`config.mk`:
```
export PLATFORM = asap7
export DESIGN_NAME = sar_logic_gen2
export DESIGN_NICKNAME = d
export VERILOG_FILES = /design/src/rtl/sar_logic_gen2.sv
export SDC_FILE = /design/constraint.sdc
export NUM_CORES = 1
export LEC_CHECK = 0
export BUFFER_PORTS_ARGS = -buffer_cell BUFx2_ASAP7_75t_R
export CAP_MARGIN = 20
export CORE_MARGIN = 3
export CORE_UTILIZATION = 45
export CORNER = TC
export DETAILED_ROUTE_END_ITERATION = 8
export PLACE_DENSITY_LB_ADDON = 0.2
export RECOVER_POWER = 50
export SLEW_MARGIN = 20
export SYNTH_ARGS = -nofsm -noshare
export SYNTH_HDL_FRONTEND = slang
export SYNTH_SLANG_ARGS = --single-unit
```
`constraint.sdc`:
```
# times in ps, capacitances in fF
create_clock -name clk -period 380 [get_ports clk]
set_clock_uncertainty 15 [all_clocks]
set_input_delay 57 -clock clk [delete_from_list [all_inputs] [get_ports clk]]
set_output_delay 57 -clock clk [all_outputs]
set_load 5 [all_outputs]
```
`src/rtl/sar_logic_gen2.sv`:
```
// SAR ADC controller: drives the CDAC control words, sample switch and gated
// comparator clock, runs comparator trim calibration and hands results out over valid/ready.
module sar_logic_gen2 #(
  parameter int unsigned NBITS         = 8,
  parameter int unsigned TRIM_BITS     = 5,
  parameter int unsigned CAL_ITERS     = 8,
  parameter int unsigned SAMPLE_CYCLES = 1
) (
  input  logic                 clk,
  input  logic                 rstn,
  input  logic                 en,
  input  logic                 cal,
  input  logic                 cont,
  input  logic                 comp,
  input  logic                 ready,
  output logic                 valid,
  output logic [NBITS-1:0]     result,
  output logic                 sample,
  output logic [NBITS-1:0]     ctlp,
  output logic [NBITS-1:0]     ctln,
  output logic [TRIM_BITS-1:0] trim,
  output logic [TRIM_BITS-1:0] trimb,
  output logic                 cal_busy,
  output logic                 clkc
);

  localparam int unsigned SCW = (SAMPLE_CYCLES > 1) ? $clog2(SAMPLE_CYCLES) : 1;
  localparam int unsigned ITW = $clog2(CAL_ITERS);
  localparam int unsigned ONW = $clog2(CAL_ITERS + 1);

  localparam logic [NBITS-1:0]     MSB     = NBITS'(1) << (NBITS - 1);
  localparam logic [TRIM_BITS-1:0] TMSB    = TRIM_BITS'(1) << (TRIM_BITS - 1);
  localparam logic [SCW-1:0]       SC_LAST = SCW'(SAMPLE_CYCLES - 1);
  localparam logic [ITW-1:0]       IT_LAST = ITW'(CAL_ITERS - 1);
  localparam logic [ONW-1:0]       HALF    = ONW'(CAL_ITERS / 2);

  typedef enum logic [2:0] {
    S_INIT, S_WAIT, S_SAMPLE, S_CONV, S_CAL, S_DONE
  } state_t;

  state_t               state_q, state_d;
  logic [NBITS-1:0]     result_q, result_d;
  logic [NBITS-1:0]     mask_q, mask_d;
  logic [TRIM_BITS-1:0] trim_val_q, trim_val_d;
  logic [TRIM_BITS-1:0] trim_mask_q, trim_mask_d;
  logic [ONW-1:0]       ones_q, ones_d;
  logic [ITW-1:0]       itt_q, itt_d;
  logic [SCW-1:0]       scnt_q, scnt_d;
  logic                 calibrate_q, calibrate_d;
  logic                 last_cal_q, last_cal_d;
  logic                 en_clkc_q, en_clkc_d;
  logic [ONW-1:0]       ones_sum;

  // Vote total including the current decision; cannot exceed CAL_ITERS.
  assign ones_sum = ones_q + ONW'(comp);

  always_ff @(posedge clk or negedge rstn) begin
    if (!rstn) begin
      state_q     <= S_INIT;
      result_q    <= '0;
      mask_q      <= '0;
      trim_val_q  <= '0;
      trim_mask_q <= '0;
      ones_q      <= '0;
      itt_q       <= '0;
      scnt_q      <= '0;
      calibrate_q <= 1'b0;
      last_cal_q  <= 1'b0;
      en_clkc_q   <= 1'b0;
    end else begin
      state_q     <= state_d;
      result_q    <= result_d;
      mask_q      <= mask_d;
      trim_val_q  <= trim_val_d;
      trim_mask_q <= trim_mask_d;
      ones_q      <= ones_d;
      itt_q       <= itt_d;
      scnt_q      <= scnt_d;
      calibrate_q <= calibrate_d;
      last_cal_q  <= last_cal_d;
      en_clkc_q   <= en_clkc_d;
    end
  end

  always_comb begin
    state_d     = state_q;
    result_d    = result_q;
    mask_d      = mask_q;
    trim_val_d  = trim_val_q;
    trim_mask_d = trim_mask_q;
    ones_d      = ones_q;
    itt_d       = itt_q;
    scnt_d      = scnt_q;
    calibrate_d = calibrate_q;
    last_cal_d  = last_cal_q;
    en_clkc_d   = en_clkc_q;

    case (state_q)
      S_INIT: begin
        trim_val_d = TMSB;
        state_d    = S_WAIT;
      end

      S_WAIT: begin
        if (en) begin
          result_d    = '0;
          mask_d      = MSB;
          calibrate_d = cal;
          en_clkc_d   = 1'b1;
          scnt_d      = '0;
          state_d     = S_SAMPLE;
        end
      end

      S_SAMPLE: begin
        if (scnt_q == SC_LAST) begin
          if (calibrate_q) begin
            trim_val_d  = '0;
            trim_mask_d = TMSB;
            ones_d      = '0;
            itt_d       = '0;
            mask_d      = '0;
            state_d     = S_CAL;
          end else begin
            // Back-to-back conversions keep the old code visible until here.
            result_d = '0;
            state_d  = S_CONV;
          end
        end else begin
          scnt_d = scnt_q + SCW'(1);
        end
      end

      S_CONV: begin
        if (comp) result_d = result_q | mask_q;
        mask_d = mask_q >> 1;
        if (mask_q[0]) begin
          en_clkc_d  = 1'b0;
          last_cal_d = 1'b0;
          state_d    = S_DONE;
        end
      end

      S_CAL: begin
        if (itt_q == IT_LAST) begin
          // Zeros must strictly win to set the bit; a tie leaves it clear.
          if (ones_sum < HALF) trim_val_d = trim_val_q | trim_mask_q;
          trim_mask_d = trim_mask_q >> 1;
          ones_d      = '0;
          itt_d       = '0;
          if (trim_mask_q[0]) begin
            calibrate_d = 1'b0;
            last_cal_d  = 1'b1;
            en_clkc_d   = 1'b0;
            state_d     = S_DONE;
          end
        end else begin
          ones_d = ones_sum;
          itt_d  = itt_q + ITW'(1);
        end
      end

      S_DONE: begin
        if (ready) begin
          if (cont && !last_cal_q) begin
            mask_d    = MSB;
            en_clkc_d = 1'b1;
            scnt_d    = '0;
            state_d   = S_SAMPLE;
          end else begin
            state_d = S_WAIT;
          end
        end
      end

      default: state_d = S_INIT;
    endcase
  end

  assign valid    = (state_q == S_DONE);
  assign result   = result_q;
  assign ctlp     = result_q | mask_q;
  assign ctln     = ~(result_q | mask_q);
  assign trim     = trim_val_q | trim_mask_q;
  assign trimb    = ~(trim_val_q | trim_mask_q);
  assign sample   = (state_q == S_SAMPLE) || (state_q == S_CAL);
  assign cal_busy = (state_q == S_CAL);
  // en_clkc only moves on the rising edge, so gating with the low phase is glitch-free.
  assign clkc     = ~clk & en_clkc_q;

endmodule

```
Yosys cells after proc, flatten, opt, wreduce, memory -nomap -nowiden
Index checks and enable logic that the tools add are counted.

word-level totals
  input port bits = 7
  register bits after elaboration = 40
  word-level logic and storage cells = 114
  output and inout port bits = 38

cells by class
  equality and inequality tests = 17
  muxes and demuxes = 54
  add/sub/neg operators = 3
  bitwise gates (word level) = 6
  magnitude comparators = 1
  reduce and logical (&&, ||, !) cells = 22

operator list
  kind                count
  $mux 8              9
  $mux 5              7
  $pmux 8 s4          1
  $mux 3              10
  $pmux 8 s3          1
  $pmux 3 s6          1
  $reduce_and 4->1    4
  $pmux 5 s3          1
  $ne 2x2->1 const B  7
  $mux 1              13
  $mux 4              3
  $reduce_and 6->1    2
  $pmux 5 s2          1
  $reduce_and 5->1    2
  $eq 3x3->1 const B  3
  $reduce_bool 3->1   3
  $ne 2x1->1 const B  4
  $not 8->8           1
  $or 8x8->8          1
  $pmux 4 s2          1
  $reduce_bool 4->1   2
  $reduce_and 7->1    1
  $eq 3x2->1 const B  2
  $pmux 3 s2          1
  other kinds (19)    22

Depth between registers and ports, before layout
Gate-level depths: netlist of run 1.

  depth after elaboration = 5
  depth in mapped cells = 8
  mapped depth without buffers = 6

==> impl_metrics.ini, run 1 <==
[run_status]
status = complete, no violations

[critical_path]
cp_num_cells = 4
crit_arrival_ps = 296
required_ps = 308
critPathTopFamily = flip-flops
r2r-end = mask_q[1]
cp-end-kind = primary output
critPathKind = flip-flop to primary output
cp_num_buf_inv = 2
endpoint = sample
worst_setup_path_startpoint = state_q[2]
rr_worst_depth = 5
crit_slowest_cell = DFFASRHQNx1
worst_path_largest_cell_delay_ps = 95
reg2reg_slack_ps = 64
crit_chain = INVx3, AND2x2, OA21x2, BUFx2
worstReg2RegStart = state_q[2]
worstPathMaxFanout = 18
cp-start-kind = flip-flop

[power]
power_density_nw_per_um2 = 16000
ir_worst_vdd_mv = 3.87
finalPower_mw = 0.623
power_leakage_nw = 28.0

[route]
ant_nets = 0
vias_per_cell = 6.05
drt_first_pass_iters = 3
routedWlPerCell_um = 1.80
wl_um = 662
drc = 0
drtIter0Drc = 54
vias = 2221

[flow_run]
cap_viol_max_count = 0

[finish]
drive_gt1_share_pct = 33.6
diodes = 0
postLayoutCoreUtil_pct = 57.5
design_area_um2 = 39.0
syn_to_final_growth_pct = 22.0
fin_nets = 313

[yosys]
syn_area_um2 = 32.0
synthArstFlopShare_pct = 100
yosys.area.top_type_share_pct = 46.3
yosysTopAreaCell = DFFASRHQNx1
seq_area_frac_synth_pct = 46.3
syn_area_per_cell_um2 = 0.149
yosysWarnings = 1
yosysUniqueCellTypes = 35
syn-instance-count = 215
synthTopCellsByCount = 39 x DFFASRHQNx1, 31 x INVx1, 17 x NAND2x1, 17 x OR3x1, 14 x OA21x2
yosys-top-cells-area = DFFASRHQNx1 46%, OAI22x1 5.9%, NAND2x1 4.7%
ys.flop_type = DFFASRHQNx1
yosys_register_bits = 39
post-synth-top-count-cell = DFFASRHQNx1

[die]
die_w_um = 14.4
start_util_pct = 47.1
rows = 30
dieArea_um2 = 208
die_h_um = 14.4
coreArea_um2 = 67.8
ios = 45

[sta]
slew_headroom_pct = 45.7
fin_crit_sh_pct = 97.0
slew_viol_final = 0
max_freq_ghz = 2.71
report.final.setup_viol = 0
tightest_slew_ps = 174
finalHoldViolCount = 0
finalCriticalPeriod_ps = 368
holdWs_ps = 9.27
rsz0062_at_grt = no
setup_tns_ps = 0

[grt]
grt_overflow_total = 0
grt_max_degree = 40
grt_usage_pct = 3.97
grt_pass1_vias = 2073
grt_pass1_wl_mm = 1.08

[place]
dp_hpwl_um = 515
port_buffers = 44
place_area_um2 = 37.5
routabilityCongestion = 0.524

[clock_network]
cts_tree = built
clk_latency_ps = 70
clkTransAtPathRegs_ps = 36

[worst_hold_path]
hold_class = input pin to flip-flop
logic make-up after synthesis:
kind of cell / synth area share [%]
other: 0.137
and+or+nand+nor: 21.1
AOI/OAI and AO/OA: 23.1
DFF: 46.3
buffers and inverters: 8.85
xor gates and xnor gates: 0.502
worst min-delay path by stage:
stage                        start             to  cells after the start
after floorplan               rstn    calibrate_q                      0
after global placement    itt_q[2]       itt_q[2]                      1
after detailed placement  itt_q[2]       itt_q[2]                      1
after CTS                     rstn  trim_val_q[2]                      1
after global routing          comp      ones_q[0]                      3
final                         comp      ones_q[0]                      3
layer usage:
layer  routed length [um]  up-vias  track usage (%)
M1                      -      854                -
M2                    269     1217             9.08
M3                    304      122             6.94
M4                     65       28             2.04
M5                     23        0             1.46
M6                      0        0                0
M7                      0        -                0
what timing repair did:
action                                 CTS  global route
endpoints found under the hold margin    1             1
setup endpoints to repair                2             1
pin swaps                                0             0
hold buffers                             1             1
resized for setup                        0             0
setup buffers                            3             1
state kept, by name (all words and copies together), names as in the netlist:
| signal | count |
|---|---|
| calibrate_q | 1 |
| last_cal_q | 1 |
| result | 8 |
| mask_q | 8 |
| ones_q | 4 |
| en_clkc_q | 1 |
| trim_val_q | 5 |
| itt_q | 3 |
| trim_mask_q | 5 |
| state_q | 3 |
cell type report:
| type | instances | area (um2) |
|---|---|---|
| tie cells | 39 | 1.71 |
| inverters | 35 | 1.69 |
| flip-flops and latches | 39 | 14.8 |
| clock buffers | 11 | 1.04 |
| clock inverters | 1 | 0.0729 |
| fillers | 391 | 28.8 |
| multi-input cells | 132 | 14.2 |
| repair buffers | 50 | 3.70 |
| well taps | 60 | 1.75 |
power by group:
group          switching (mW)  internal (mW)
Combinational           0.213          0.135
Sequential             0.0430          0.138
Clock                  0.0493         0.0450
Total                   0.305          0.318
metrics by stage:
stage / cells / worst slack [ps]
after floorplan: 253 / 94.5
after global placement: 350 / 65.8
after detailed placement: 350 / 57.1
after CTS: 365 / 9.89
after global routing: 367 / 0.174
final: 367 / 11.6
tightest hold or removal path, cell delays in order:
cell     delay [ps]
BUFx2            18
OA211x2          28
NOR2x1           10
cell usage in the layout, fill, tap and decap left out:
master,synthesis,layout
BUFx2,1,55
DFFASRHQNx1,39,39
TIEHIx1,1,39
INVx1,31,32
NAND2x1,17,18
OR3x1,17,17
OA21x2,14,14
OAI22x1,13,13
AO21x1,12,12
AND2x2,9,9
AOI21x1,9,9
NOR2x1,8,8
OAI21x1,6,6
AND3x1,5,5
OR2x2,4,4
BUFx3,0,4
INVx3,2,3
AO31x2,3,3
NAND2x2,3,2
INVx8,1,1
OR4x1,1,1
OA211x2,1,1
NOR3x2,1,1
AND4x1,1,1
NAND3x1,1,1
OR5x1,1,1
NOR2x2,1,1
AOI211x1,1,1
AND2x4,1,1
XNOR2x2,1,1
OA22x2,1,1
AO22x1,1,1
BUFx10,0,1
BUFx8,0,1
Note: power is estimated with default switching activity, not from simulation.
==> run 2, diff against run 1 <==
MAX_ROUTING_LAYER = M5   (was unset)
==> run 2 against run 1 <==
  * Sequential share of layout area increased by 0.057 points
  * Clock-buffer cell count decreased by 1
  * Sequential cell count unchanged
  * Total power decreased by 2.4%
  * Largest cell class unchanged
  * Clock power decreased by 17%
  * Sequential power about the same
  * Hold slack got worse by 2.5 ps
  * Cell area decreased by 0.15%
==> impl_metrics.ini, run 2 (same netlist as run 1, synthesis figures left out) <==
[worst_hold_path]
min_from = comp
hold_class = input pin to flip-flop

[finish]
diodes = 0
postLayoutCoreUtil_pct = 57.4
design_area_um2 = 38.9
regArea_um2 = 14.8
syn_to_final_growth_pct = 21.8
multiInputGateArea_um2 = 14.2
layout_commonest_cell = BUFx2
n_fill_cell = 400
drive_gt1_share_pct = 34.0
fin_nets = 315
most-common-layout-cells = 56 x BUFx2, 39 x DFFASRHQNx1, 39 x TIEHIx1, 32 x INVx1, 18 x NAND2x1

[sta]
rsz0062_at_grt = no
finalHoldViolCount = 0
slew_headroom_pct = 46.8
setup_slack_ps = 16.7
tightest_slew_ps = 170
report.final.setup_viol = 0
finalCriticalPeriod_ps = 363
max_freq_ghz = 2.75
setup_tns_ps = 0
fin_crit_sh_pct = 95.6
slew_viol_final = 0

[power]
power_density_nw_per_um2 = 15600
power_leakage_nw = 27.9
ir_worst_vdd_mv = 3.94

[critical_path]
worst_setup_path_startpoint = state_q[0]
crit_arrival_ps = 291
critPathKind = flip-flop to primary output
cp-start-kind = flip-flop
worstReg2RegStart = state_q[2]
cp-end-kind = primary output
worstPathMaxFanout = 9
required_ps = 308

[grt]
grt_max_degree = 40
grt_usage_pct = 5.09
grt_pass1_vias = 2040
grt_pass1_wl_mm = 1.06
grt_overflow_total = 0

[run_status]
status = complete, no violations

[route]
drtIter0Drc = 45
drt_first_pass_iters = 3
routedWlPerCell_um = 1.76
wl_um = 651
vias_per_cell = 5.98
drc = 0
ant_nets = 0
vias = 2206

[clock_network]
clkTransAtPathRegs_ps = 37
clk_latency_ps = 70
cts_tree = built
cts-resized-gates = 0

[die]
die_h_um = 14.4
die_w_um = 14.4
coreArea_um2 = 67.8
dieArea_um2 = 208
start_util_pct = 47.1
ios = 45
rows = 30

[place]
dpl_worst_slack_ps = 58.0
place_area_um2 = 37.5
port_buffers = 44
routabilityCongestion = 0.561
dp_hpwl_um = 520

[flow_run]
cap_viol_max_count = 0
[run 2: cell types whose count changed in the layout (fill, tap and decap cells not counted), sizes merged]
cell | before | now
INV | 36 | 37
BUF | 61 | 62
[run 2: layout make-up]
type	instances	share of cell area (%)
Clock buffer	10	1.87
Tap cell	60	4.49
Tie cell	39	4.38
Timing Repair Buffer	52	9.96
Multi-Input combinational cell	132	36.6
Inverter	35	4.34
Sequential cell	39	38.0
Clock inverter	2	0.375
[run 2: through the flow]
stage               hold WS [ps]  power, mW  std cells
finish                      6.75      0.608        369
global route                2.53      0.637        369
CTS                         4.41      0.612        366
detailed placement          47.2      0.537        350
global placement            46.9      0.536        350
floorplan                   20.8      0.490        253
[run 2: final timing paths]
| kind | endpoint | slack (ps) | depth (start not counted) |
|---|---|---|---|
| max | cal_busy | 17 | 4 |
| min | ones_q[0] | 7 | 3 |
| max reg2reg | mask_q[4] | 60 | 7 |
| min reg2reg | itt_q[2] | 45 | 1 |
| max in group asynchronous | last_cal_q | 299 | 2 |
| min in group asynchronous | trim_val_q[2] | 12 | 2 |
[run 2: per-layer routing]
layer | global-route usage, % | share of wire [%] | wire, um
M7 | - | 0 | 0
M6 | - | 0 | 0
M5 | 1.56 | 3.7 | 24
M4 | 2.09 | 10 | 66
M3 | 7.23 | 46 | 302
M2 | 8.31 | 39 | 257
[run 2: critical path, stage by stage, from the launching register on]
cell and delay, ps:
DFFASRHQNx1 94, NAND2x2 30, OR2x2 46, INVx8 16
BUFx2 31
[run 2: where the power goes]
part / switching [mW] / internal (mW) / total [mW]
Clock: 0.0496 / 0.0289 / 0.0785
Combinational: 0.212 / 0.136 / 0.349
Sequential: 0.0433 / 0.138 / 0.181
[run 2: what timing repair did]
action | 4_1_cts | 5_1_grt
hold endpoints to repair | 4 | 0
hold buffers | 2 | 0
setup buffers | 3 | 3
setup endpoints to repair | 2 | 1
